<file path="src/rtl/reg_sum_writer_pkg.sv">
// -----------------------------------------------------------------------------
// reg_sum_writer_pkg
// Shared types and constants for the register-sum write-back sequencer:
// register-number and data widths, the default element-count width, the
// sequencer state encoding and a helper for wrapping source addresses.
// No ports (package).
// -----------------------------------------------------------------------------
package reg_sum_writer_pkg;

  // Register file geometry: 32 registers of 32 bits
  localparam int REG_NUM_W     = 5;
  localparam int DATA_W        = 32;

  // Element count must represent 0..32 inclusive
  localparam int CNT_WIDTH_DEF = 6;

  typedef logic [REG_NUM_W-1:0] reg_num_t;
  typedef logic [DATA_W-1:0]    data_t;

  typedef enum logic [1:0] {
    IDLE  = 2'd0,
    CLEAR = 2'd1,
    ACCUM = 2'd2,
    DONE  = 2'd3
  } state_e;

  // Source register for element idx; the sum is done in register-number
  // width so that register 31 is followed by register 0
  function automatic reg_num_t srcAddr(reg_num_t base, reg_num_t idx);
    return base + idx;
  endfunction

endpackage

</file>
<file path="src/rtl/reg_sum_writer_if.sv">
// -----------------------------------------------------------------------------
// reg_sum_writer_if
// Bundles the request inputs, the register-file read/write port and the
// status outputs of reg_sum_writer.
//   start, srcBase, count, dstNum : request (sampled by the sequencer in IDLE)
//   sum                           : adder output, regfile[rdNumA] + regfile[rdNumB]
//   rdNumA, rdNumB                : register-file read port numbers
//   wrData, wrNum, wrEnable       : register-file write port
//   busy, done                    : status
// Modports: master = the sequencer, slave = the environment
// (register file / adder / requester).
// -----------------------------------------------------------------------------
interface reg_sum_writer_if
  import reg_sum_writer_pkg::*;
#(
  parameter int CNT_WIDTH = CNT_WIDTH_DEF
) ();

  logic                 start;
  reg_num_t             srcBase;
  logic [CNT_WIDTH-1:0] count;
  reg_num_t             dstNum;
  data_t                sum;

  reg_num_t             rdNumA;
  reg_num_t             rdNumB;
  data_t                wrData;
  reg_num_t             wrNum;
  logic                 wrEnable;
  logic                 busy;
  logic                 done;

  modport master (
    input  start, srcBase, count, dstNum, sum,
    output rdNumA, rdNumB, wrData, wrNum, wrEnable, busy, done
  );

  modport slave (
    output start, srcBase, count, dstNum, sum,
    input  rdNumA, rdNumB, wrData, wrNum, wrEnable, busy, done
  );

endinterface

</file>
<file path="src/rtl/reg_sum_writer.sv">
// -----------------------------------------------------------------------------
// reg_sum_writer
// Write-back sequencer in front of a 2-read/1-write register file and an
// adder. On an accepted start it clears the destination register, then for
// each of `count` consecutive source registers writes dst + src back into
// dst, one source per cycle, and finally pulses done.
// Ports:
//   clk    : clock, rising edge
//   rst    : asynchronous active-high reset
//   bus_io : reg_sum_writer_if.master (request, register-file ports, status)
// -----------------------------------------------------------------------------
module reg_sum_writer
  import reg_sum_writer_pkg::*;
#(
  parameter int CNT_WIDTH = CNT_WIDTH_DEF
) (
  input  logic                    clk,
  input  logic                    rst,
  reg_sum_writer_if.master        bus_io
);

  state_e               state_q, state_d;
  reg_num_t             src_q, src_d;
  reg_num_t             dst_q, dst_d;
  logic [CNT_WIDTH-1:0] cnt_q, cnt_d;
  logic [CNT_WIDTH-1:0] idx_q, idx_d;

  logic                 cntIsZero;
  logic                 lastElem;

  assign cntIsZero = (cnt_q == '0);
  assign lastElem  = (idx_q == (cnt_q - CNT_WIDTH'(1)));

  // State and request registers; reset forces IDLE with all latched
  // request fields zero, which makes every output zero at once
  always_ff @(posedge clk or posedge rst) begin
    if (rst) begin
      state_q <= IDLE;
      src_q   <= '0;
      dst_q   <= '0;
      cnt_q   <= '0;
      idx_q   <= '0;
    end else begin
      state_q <= state_d;
      src_q   <= src_d;
      dst_q   <= dst_d;
      cnt_q   <= cnt_d;
      idx_q   <= idx_d;
    end
  end

  // Next-state logic: the request is latched only when accepted in IDLE,
  // so start and request changes while busy have no effect
  always_comb begin
    state_d = state_q;
    src_d   = src_q;
    dst_d   = dst_q;
    cnt_d   = cnt_q;
    idx_d   = idx_q;
    unique case (state_q)
      IDLE: begin
        if (bus_io.start) begin
          src_d   = bus_io.srcBase;
          dst_d   = bus_io.dstNum;
          cnt_d   = bus_io.count;
          idx_d   = '0;
          state_d = CLEAR;
        end
      end
      CLEAR: begin
        state_d = cntIsZero ? DONE : ACCUM;
      end
      ACCUM: begin
        idx_d = idx_q + CNT_WIDTH'(1);
        if (lastElem) begin
          state_d = DONE;
        end
      end
      DONE: begin
        state_d = IDLE;
      end
      default: begin
        state_d = IDLE;
      end
    endcase
  end

  // Output logic: everything except wrData in ACCUM depends on registered
  // state only; wrData in ACCUM passes the adder result straight through
  // so the write at the end of the cycle already contains dst + src
  always_comb begin
    bus_io.rdNumA   = dst_q;
    bus_io.rdNumB   = src_q;
    bus_io.wrNum    = dst_q;
    bus_io.wrData   = '0;
    bus_io.wrEnable = 1'b0;
    bus_io.busy     = (state_q != IDLE);
    bus_io.done     = 1'b0;
    unique case (state_q)
      CLEAR: begin
        bus_io.wrEnable = 1'b1;
      end
      ACCUM: begin
        bus_io.rdNumB   = srcAddr(src_q, idx_q[REG_NUM_W-1:0]);
        bus_io.wrEnable = 1'b1;
        bus_io.wrData   = bus_io.sum;
      end
      DONE: begin
        bus_io.done = 1'b1;
      end
      default: begin
      end
    endcase
  end

endmodule

</file>
<file path="src/flat_wrapper.sv">
// flat-port wrapper written by rule: the top's interface ports become plain ports
module reg_sum_writer_flat import reg_sum_writer_pkg::*;
#(
  parameter int CNT_WIDTH = CNT_WIDTH_DEF
)
  (clk, rst, bus_io_start, bus_io_srcBase, bus_io_count, bus_io_dstNum, bus_io_sum, bus_io_rdNumA, bus_io_rdNumB, bus_io_wrData, bus_io_wrNum, bus_io_wrEnable, bus_io_busy, bus_io_done);
  reg_sum_writer_if #(.CNT_WIDTH(CNT_WIDTH)) bus_io_i ();
  input  logic clk;
  input  logic rst;
  input wire logic [$bits(bus_io_i.start)-1:0] bus_io_start;
  input wire logic [$bits(bus_io_i.srcBase)-1:0] bus_io_srcBase;
  input wire logic [$bits(bus_io_i.count)-1:0] bus_io_count;
  input wire logic [$bits(bus_io_i.dstNum)-1:0] bus_io_dstNum;
  input wire logic [$bits(bus_io_i.sum)-1:0] bus_io_sum;
  output wire logic [$bits(bus_io_i.rdNumA)-1:0] bus_io_rdNumA;
  output wire logic [$bits(bus_io_i.rdNumB)-1:0] bus_io_rdNumB;
  output wire logic [$bits(bus_io_i.wrData)-1:0] bus_io_wrData;
  output wire logic [$bits(bus_io_i.wrNum)-1:0] bus_io_wrNum;
  output wire logic [$bits(bus_io_i.wrEnable)-1:0] bus_io_wrEnable;
  output wire logic [$bits(bus_io_i.busy)-1:0] bus_io_busy;
  output wire logic [$bits(bus_io_i.done)-1:0] bus_io_done;
  assign bus_io_i.start = bus_io_start;
  assign bus_io_i.srcBase = bus_io_srcBase;
  assign bus_io_i.count = bus_io_count;
  assign bus_io_i.dstNum = bus_io_dstNum;
  assign bus_io_i.sum = bus_io_sum;
  assign bus_io_rdNumA = bus_io_i.rdNumA;
  assign bus_io_rdNumB = bus_io_i.rdNumB;
  assign bus_io_wrData = bus_io_i.wrData;
  assign bus_io_wrNum = bus_io_i.wrNum;
  assign bus_io_wrEnable = bus_io_i.wrEnable;
  assign bus_io_busy = bus_io_i.busy;
  assign bus_io_done = bus_io_i.done;
  reg_sum_writer #(.CNT_WIDTH(CNT_WIDTH)) u_core (.clk(clk), .rst(rst), .bus_io(bus_io_i));
endmodule
</file>
<file path="config.mk">
export PLATFORM = ihp-sg13g2
export DESIGN_NAME = reg_sum_writer_flat
export DESIGN_NICKNAME = d
export VERILOG_FILES = /design/src/rtl/reg_sum_writer_pkg.sv /design/src/rtl/reg_sum_writer_if.sv /design/src/rtl/reg_sum_writer.sv /design/src/flat_wrapper.sv
export SDC_FILE = /design/constraint.sdc
export NUM_CORES = 1
export LEC_CHECK = 0
export ABC_CLOCK_PERIOD_IN_PS = 1900
export BUFFER_PORTS_ARGS = -buffer_cell sg13g2_buf_2
export CELL_PAD_IN_SITES_DETAIL_PLACEMENT = 1
export CELL_PAD_IN_SITES_GLOBAL_PLACEMENT = 2
export CORE_MARGIN = 20
export CORE_UTILIZATION = 30
export CTS_BUF_LIST = sg13g2_buf_2 sg13g2_buf_4 sg13g2_buf_8
export DETAILED_ROUTE_END_ITERATION = 12
export PLACE_DENSITY = 0.9
export REMOVE_ABC_BUFFERS = 1
export SETUP_SLACK_MARGIN = 0.5
export SLEW_MARGIN = 20
export SYNTH_ARGS = -nofsm -noshare
export SYNTH_HDL_FRONTEND = slang
export SYNTH_SLANG_ARGS = --single-unit
</file>
<file path="constraint.sdc">
create_clock -name clk -period 1.9 [get_ports clk]
set_clock_uncertainty 0.1 [all_clocks]
set_input_delay 0.38 -clock clk [delete_from_list [all_inputs] [get_ports clk]]
set_output_delay 0.38 -clock clk [all_outputs]
set_load 0.05 [all_outputs]
</file>
==> results of run 1 <==
-- sequential cells by signal (all words and copies together) (netlist names) --
name,cells
u_core.bus_io.rdNumA,5
u_core.idx_q,6
u_core.src_q,5
u_core.state_q,2
u_core.cnt_q,6
-- synth_stat cells --
master     n
and2_1    37
dfrbpq_1  24
mux2_1    22
inv_1     11
buf_1      8
nand2_1    7
or2_1      7
nor2_1     6
xnor2_1    6
xor2_1     6
a22oi_1    5
buf_2      5
nor2b_1    5
o21ai_1    5
a21oi_1    4
nor3_1     4
a21o_1     3
buf_4      3
nand3_1    3
nor4_1     3
a221oi_1   2
nand4_1    2
buf_8      1
nand3b_1   1
nor2b_2    1
nor3_2     1
-- logic make-up after synthesis --
family	count (synthesis)	synth area share (%)
simple gates	77	24.2
buf+inv	28	8.00
xor+xnor	12	6.05
flops	24	40.8
compound gates	19	7.05
mux	22	13.9
-- stage by stage --
step | util (%) | total power [mW]
6_report | 52.2 | 4.32
5_1_grt | 52.2 | 4.52
4_1_cts | 49.7 | 4.09
3_5_place_dp | 40.7 | 3.18
3_3_place_gp | 40.7 | 3.14
2_1_floorplan | - | 2.55
-- layout make-up --
cell class	instances	area [µm²]
Fill cell	616	4400
Clock buffer	5	72.6
Sequential cell	24	1190
Multi-Input combinational cell	130	1510
Timing Repair Buffer	138	1970
Inverter	11	61.7
-- timing repair --
action | in CTS | in global routing
pin swaps | 20 | 30
resized for setup | 103 | 24
endpoints found under the setup margin | 37 | 40
setup buffers | 13 | 8
-- per-layer routing --
metal	vias to the layer above	track usage [%]	part of all wire, %
Metal3	18	11.1	49
Metal5	-	0	0
Metal4	0	0	0.80
Metal1	874	-	-
Metal2	778	14.5	50
-- where the power goes --
part	switching (mW)	total, mW	internal, mW
combinational	1.49	2.98	1.49
sequential	0.126	1.13	1.01
clock	0.109	0.206	0.0971
total	1.72	4.32	2.59
-- final timing paths --
kind | end | slack [ps] | cells after the start
worst max-delay path | bus_io_rdNumB[4] | 200 | 6
worst min-delay path | u_core.bus_io.rdNumA[4] | 230 | 1
worst max register to register | u_core.idx_q[5] | 630 | 7
worst min register to register | u_core.bus_io.rdNumA[4] | 230 | 1
max in group asynchronous | u_core.src_q[4] | 1010 | 3
min in group asynchronous | u_core.idx_q[4] | 380 | 2
==> flow_metrics.tcl, run 1 <==
set metrics [dict create \
    outcome "completed" \
    initial_core_util_pct 31.3 \
    cap_violations 0 \
    tightest_slew_ps 286 \
    routed-via-count 1670 \
    via_per_inst 5.42 \
    grt_pass1_vias 1751 \
    endpoint_kind "primary output" \
    synth_largest_area_cell "dfrbpq_1" \
    io_pins 101 \
    grt.overflow.total 0 \
    power_density_nw_per_um2 898 \
    die_height_um 138 \
    grt_max_degree 9 \
    cts.path.max_buffers 2 \
    port_buffers 100 \
    cp_num_buf_inv 1 \
    min_period_over_period_pct 89.7 \
    routed_wl_um 9070 \
    synth_area_leaders "dfrbpq_1 41%, mux2_1 14%, and2_1 12%" \
    whs_ps 235 \
    drt-metal2-wl_um 4520 \
    crit_family "simple AND/OR/NAND/NOR gates" \
    worstPathMaxFanout 5 \
    cts_tree "built" \
    hold_viol_final 0 \
    layout_common_cells "66 x buf_2, 44 x buf_8, 29 x and2_1" \
    synth_cell_types 26 \
    clk_latency_ps 200 \
    drive_above_1_share_pct 46.8 \
    power_leakage_nw 299 \
    insertedDiodeCount 0 \
    cts_sinks 24 \
    dieArea_um2 19000 \
    yosys.area.top_type_share_pct 40.8 \
    worstSetupStartpointType "register" \
    hp-start "u_core.bus_io.rdNumA[4]" \
    finalSetupViolCount 0 \
    wl_per_cell_um 29.5 \
    rows 25 \
    path_class "reg -> out" \
    r2r_start "u_core.state_q[1]" \
    numCtsBuffers 5 \
    ant_nets 0 \
    layout_setup_ws_ps 195 \
    fp.dieW_um 138 \
    avgSynthCellArea_um2 15.8 \
    slew_headroom_pct 88.6 \
    startpoint "u_core.idx_q[1]" \
    yosysWarnings 1 \
    core_um2 9210 \
    rsz0062_at_grt "yes" \
    hp-class "reg -> reg" \
    required_ps 1420 \
    first_pass_iters 4 \
    layout_commonest_cell "buf_2" \
    slew_viol_final 0 \
    syn_inst 182 \
    seq_area_frac_synth_pct 40.8 \
    clk_pin_slew_ps 50 \
    post-route-drc-count 0 \
    synth-seq-cells 24 \
    ir_drop_uv 7560 \
    taps 0 \
    post_layout_nonfiller_instances 308 \
    postLayoutCellArea_um2 4800 \
    setup_tns_ps 0 \
    dr_wl_metal3_um 4480 \
    first_iter_violations 70 \
    dp_slack_ps 346 \
    critPathSlowestCell "dfrbpq_2" \
    area_growth_pct 66.8 \
    fmax_ghz 0.587 \
    synth_area_um2 2880 \
    drv_fanout 0 \
    hpwl_um 6810 \
    cp_cell_sequence "or2_1, a221oi_1, nor4_2, mux2_1, xor2_1, buf_8" \
    place_congestion 0.665 \
    cts-root-buf "buf_4" \
    ctsHoldBuffers 0 \
    dr_wl_metal4_um 73 \
    fin_nets 361 \
    htree_num_levels 2 \
    grt.total_usage_pct 6.32 \
    dpl.cell_count 282 \
    critical_path_arrival_ps 1220 \
    min_period_ps 1700 \
    cpPeakStageDelay_ps 220 \
    dpl_cell_area_um2 3740 \
    antenna_found_initial 0 \
    grt_pass1_wl_um 13300 \
]
Note: power is estimated with default switching activity, not from simulation.
==> inputs of run 2 (changes only) <==
ABC_AREA = 1   (was not set)
CORE_UTILIZATION = 28   (was 30)
MAX_ROUTING_LAYER = Metal4   (was not set)
PLACE_DENSITY = 0.89   (was 0.9)
==> run 2 against run 1 <==
  * Clock power is essentially flat
  * Sequential power increased by 4%
  * Sequential share of layout area is 3.3 points higher
  * Largest cell class unchanged
  * Largest power group unchanged
==> flow_metrics.tcl, run 2 <==
set metrics [dict create \
    outcome "completed" \
    post_layout_nonfiller_instances 322 \
    cts.path.max_buffers 2 \
    initial_core_util_pct 29.4 \
    synth-seq-cells 24 \
    clk_pin_slew_ps 50 \
    finalSetupViolCount 0 \
    grt.overflow.total 0 \
    yosys.area.top_type_share_pct 43.3 \
    drt-metal2-wl_um 5620 \
    cts_tree "built" \
    min_to "u_core.src_q[4]" \
    synth_comb_area_leader "simple AND/OR/NAND/NOR gates" \
    r2r_start "u_core.state_q[1]" \
    path_class "reg -> out" \
    worstSetupStartpointType "register" \
    avgSynthCellArea_um2 14.4 \
    power_density_nw_per_um2 905 \
    rrSetupSlack_ps 640 \
    reg_top3 "u_core.cnt_q: 6 flops, u_core.idx_q: 6 flops" \
    hpwl_um 6850 \
    synth_area_um2 2720 \
    fp.dieW_um 138 \
    drive_above_1_share_pct 43.5 \
    cts-root-buf "buf_4" \
    clk_latency_ps 190 \
    numCtsBuffers 5 \
    required_ps 1420 \
    antenna_found_initial 0 \
    drv_fanout 0 \
    post-route-drc-count 0 \
    ctsHoldBuffers 0 \
    grt_pass1_wl_um 12700 \
    routed_wl_um 8410 \
    first_iter_violations 56 \
    die_height_um 138 \
    synth-compound-area-share_pct 9.08 \
    timing.rr.end "u_core.idx_q[3]" \
    synth_mux_area_share_pct 7.41 \
    dr_wl_metal4_um 128 \
    port_buffers 100 \
    synthXorXnorAreaFrac_pct 6.95 \
    grt.total_usage_pct 8.50 \
    grt_pass1_vias 1751 \
    yosysWarnings 1 \
    htree_num_levels 2 \
    area_growth_pct 55.4 \
    synth_cell_types 23 \
    final_util_pct 45.6 \
    grt_max_degree 9 \
    tightest_slew_ps 223 \
    min_period_over_period_pct 83.1 \
    first_pass_iters 4 \
    synthSimpleGateAreaFrac_pct 25.5 \
    rsz0062_at_grt "yes" \
    syn_inst 189 \
    min_period_ps 1580 \
    fin_nets 375 \
    slew_viol_final 0 \
    dpl.cell_count 293 \
    cap_violations 0 \
    synth_largest_area_cell "dfrbpq_1" \
    ys_top_cells_by_count "33 x nor2b_1, 24 x dfrbpq_1, 24 x nand2_1" \
    rows 25 \
    whs_ps 222 \
    cts_sinks 24 \
    regArea_um2 1190 \
    hp-class "reg -> reg" \
    dr_wl_metal3_um 2670 \
    yosys.cell_count.top_type "nor2b_1" \
    dpl_cell_area_um2 3650 \
    io_pins 101 \
    layout_common_cells "71 x buf_2, 39 x buf_4, 33 x nor2b_1" \
    core_um2 9250 \
    worstPathMaxFanout 3 \
    r2r_cells 8 \
    via_per_inst 5.05 \
    setup_tns_ps 0 \
    ir_drop_uv 3850 \
    wl_per_cell_um 26.1 \
    multiInputGateArea_um2 1370 \
    taps 0 \
    layout_commonest_cell "buf_2" \
    ant_nets 0 \
    place_congestion 0.583 \
    slew_headroom_pct 91.1 \
    hp-start "u_core.src_q[4]" \
    fmax_ghz 0.633 \
    postLayoutCellArea_um2 4220 \
    endpoint_kind "primary output" \
    routed-via-count 1625 \
    critical_path_arrival_ps 1100 \
    power_leakage_nw 311 \
    whs_path_depth 2 \
    nFillCells 690 \
    hold_viol_final 0 \
    synth_area_leaders "dfrbpq_1 43%, nor2b_1 11%, mux2_1 6.7%" \
    synth-main-ff-cell "dfrbpq_1" \
    dieArea_um2 19200 \
    seq_area_frac_synth_pct 43.3 \
    insertedDiodeCount 0 \
]
run 2: cells by family after synthesis:
family,count (synthesis)
simple gates,82
buf+inv,33
flops,24
compound gates,26
mux,11
xor+xnor,13
run 2: repair_timing:
action | 4_1_cts | 5_1_grt
gates resized for setup | 65 | 2
cloned | 0 | 0
setup endpoints to repair | 37 | 41
pin swaps | 5 | 7
setup buffers | 18 | 6
run 2: worst max path at each step:
stage,startpoint,to,slack [ps],cells after the start
5_1_grt,u_core.idx_q[1],bus_io_rdNumB[4],200,11
3_5_place_dp,u_core.idx_q[0],bus_io_rdNumB[4],370,10
6_report,u_core.idx_q[1],bus_io_rdNumB[4],320,11
4_1_cts,u_core.idx_q[0],bus_io_rdNumB[4],320,11
2_1_floorplan,u_core.state_q[1],bus_io_wrData[0],90,4
3_3_place_gp,u_core.idx_q[0],bus_io_rdNumB[4],430,11
run 2: worst max-delay path: stages, from the launching register on:
cell and delay [ps]:
dfrbpq_2 200, inv_2 30, nand2_2 60, a21oi_2 80
nand2_2 60, nand3_1 60, nand2_1 80, nand2_2 40
nand3_1 80, nand2_1 50, nand2_2 60, buf_8 90
run 2: final cells by class:
cell class,instances,share of cell area [%]
repair buffers,139,34.7
multi-input cells,132,32.4
flip-flops and latches,24,28.1
inverters,22,3.09
clock buffers,5,1.72
run 2: metrics by stage:
step,power (mW),setup slack [ps]
finish,3.82,320
global route,4.04,198
CTS,3.83,316
floorplan,2.57,90.5
global placement,3.17,429
detailed placement,3.21,366
run 2: routing by layer:
layer   track usage [%]  vias up  share of wire [%]
Metal5                -        -                  0
Metal4                0        0                1.5
Metal3             7.33       14                 32
Metal2             18.6      733                 67
Metal1                -      878                  -
run 2: power breakdown:
| part | total, mW | internal (mW) | switching [mW] |
|---|---|---|---|
| sequential | 1.17 | 1.03 | 0.135 |
| clock | 0.206 | 0.0971 | 0.109 |
| combinational | 2.45 | 0.973 | 1.48 |
| total | 3.82 | 2.10 | 1.72 |
==> inputs of run 3 (changes only) <==
ABC_CLOCK_PERIOD_IN_PS = 1600   (was 1900)
CORE_UTILIZATION = 26   (was 28)
PLACE_DENSITY = 0.84   (was 0.89)
clock period = 1.6 ns   (was 1.9 ns; I/O delays follow)
==> run 3 against run 2 <==
  * Worst hold slack worse by 36 ps
  * Cell count up 7.5%
  * Via count up 15%
  * First-iteration DRC count grew 18%
  * Global-route usage up 0.061 points
  * Worst setup slack lost 310 ps
  * Die area grew 5.4%
  * Routed wire length increased by 31%
  * Utilization up 8.9 points
  * Critical path type unchanged
  * Largest power group unchanged
==> flow_metrics.tcl, run 3 (synthesis results as in run 2) <==
set metrics [dict create \
    insertedDiodeCount 0 \
    wl_per_cell_um 31.8 \
    slew_headroom_pct 90.8 \
    slew_viol_final 0 \
    rsz0062_at_grt "yes" \
    grt.total_usage_pct 8.56 \
    drive_above_1_share_pct 59.8 \
    outcome "completed" \
    via_per_inst 5.38 \
    dpl.cell_count 295 \
    clk_pin_slew_ps 50 \
    critical_path_arrival_ps 1170 \
    cts.path.max_buffers 2 \
    cts_tree "built" \
    clk_latency_ps 200 \
    cts_sinks 24 \
    numCtsBuffers 5 \
    post_layout_nonfiller_instances 346 \
    initial_core_util_pct 27.2 \
    io_pins 101 \
    hpwl_um 6690 \
    finalSetupViolCount 0 \
    htree_num_levels 2 \
    worstSetupStartpointType "register" \
    taps 0 \
    grt.overflow.total 0 \
    dr_wl_metal3_um 3240 \
    antenna_found_initial 0 \
    required_ps 1180 \
    dpl_cell_area_um2 3670 \
    drv_fanout 0 \
    post-route-drc-count 0 \
    worstPathMaxFanout 4 \
    drt-metal2-wl_um 7540 \
    postLayoutCellArea_um2 5450 \
    path_class "reg -> out" \
    setup_tns_ps 0 \
    routed-via-count 1863 \
    dr_wl_metal4_um 225 \
    power_leakage_nw 313 \
    nFillCells 681 \
    ir_drop_uv 7700 \
    place_congestion 0.618 \
    routed_wl_um 11000 \
    fmax_ghz 0.630 \
    reg_top3 "u_core.cnt_q: 6 flops, u_core.idx_q: 6 flops" \
    first_pass_iters 4 \
    cap_violations 0 \
    rows 26 \
    grt_max_degree 9 \
    layout_setup_ws_ps 13.0 \
    grt_pass1_vias 1792 \
    rrSetupSlack_ps 370 \
    ctsHoldBuffers 0 \
    first_iter_violations 66 \
    layout_common_cells "67 x buf_2, 50 x buf_8, 35 x buf_1" \
    cts-root-buf "buf_4" \
    dieArea_um2 20200 \
    core_um2 10000 \
    layout_commonest_cell "buf_2" \
    fin_nets 399 \
    fp.dieW_um 142 \
    min_period_over_period_pct 99.2 \
    ant_nets 0 \
    grt_pass1_wl_um 13500 \
    port_buffers 100 \
    dp_slack_ps 142 \
    area_growth_pct 101 \
    min_period_ps 1590 \
    hold_viol_final 0 \
    hp-class "in -> reg" \
    endpoint_kind "primary output" \
    die_height_um 142 \
    power_density_nw_per_um2 1100 \
    tightest_slew_ps 232 \
]
run 3: cell types whose count changed in the layout (fill, tap and decap cells not counted), sizes merged:
cell	delta
buf	+24
run 3: final timing paths:
check                           startpoint                 endpoint  cells after the start
max in group asynchronous              rst          u_core.cnt_q[4]                      3
max reg2reg                u_core.cnt_q[0]        u_core.state_q[0]                      8
min reg2reg                u_core.idx_q[5]          u_core.idx_q[5]                      1
max                        u_core.src_q[3]         bus_io_rdNumB[4]                      7
min                        bus_io_count[2]          u_core.cnt_q[2]                      3
min in group asynchronous              rst  u_core.bus_io.rdNumA[0]                      2
run 3: layout make-up:
type,count,area (µm²),share of cell area [%]
multi-input combinational,132,1520,28.0
inverter,22,156,2.86
sequential,24,1190,21.8
clock buffer,5,72.6,1.33
timing repair buffer,163,2510,46.0
run 3: worst max-delay path: stages (launching register included):
cell and delay, ps:
dfrbpq_1 240, xor2_1 180, nand3_1 170, nand3_1 90, nand3_1 90, nand2_1 50, nand2_2 60, buf_8 90
run 3: power breakdown:
group	total [mW]	internal, mW	switching [mW]
logic	4.33	2.16	2.17
clock network	0.252	0.116	0.136
registers	1.41	1.23	0.180
run 3: stage by stage:
step / power, mW / hold slack (ps) / utilization [%]
floorplan: 3.05 / 183 / -
global placement: 3.78 / 198 / 36.7
CTS: 5.26 / 191 / 48.7
detailed placement: 3.82 / 208 / 36.7
global route: 6.24 / 180 / 54.5
finish: 5.99 / 185 / 54.5
run 3: layer usage:
metal / global-route usage [%] / share of wire, % / up-vias
Metal4: 0 / 2.0 / 0
Metal1: - / - / 928
Metal2: 18.9 / 69 / 893
Metal5: - / 0 / -
Metal3: 7.23 / 29 / 42
run 3: what timing repair did:
| item | in CTS | in global routing |
|---|---|---|
| pin swaps | 10 | 15 |
| resized for setup | 161 | 45 |
| setup buffers | 19 | 27 |
| endpoints found under the setup margin | 59 | 55 |
| cloned | 0 | 0 |
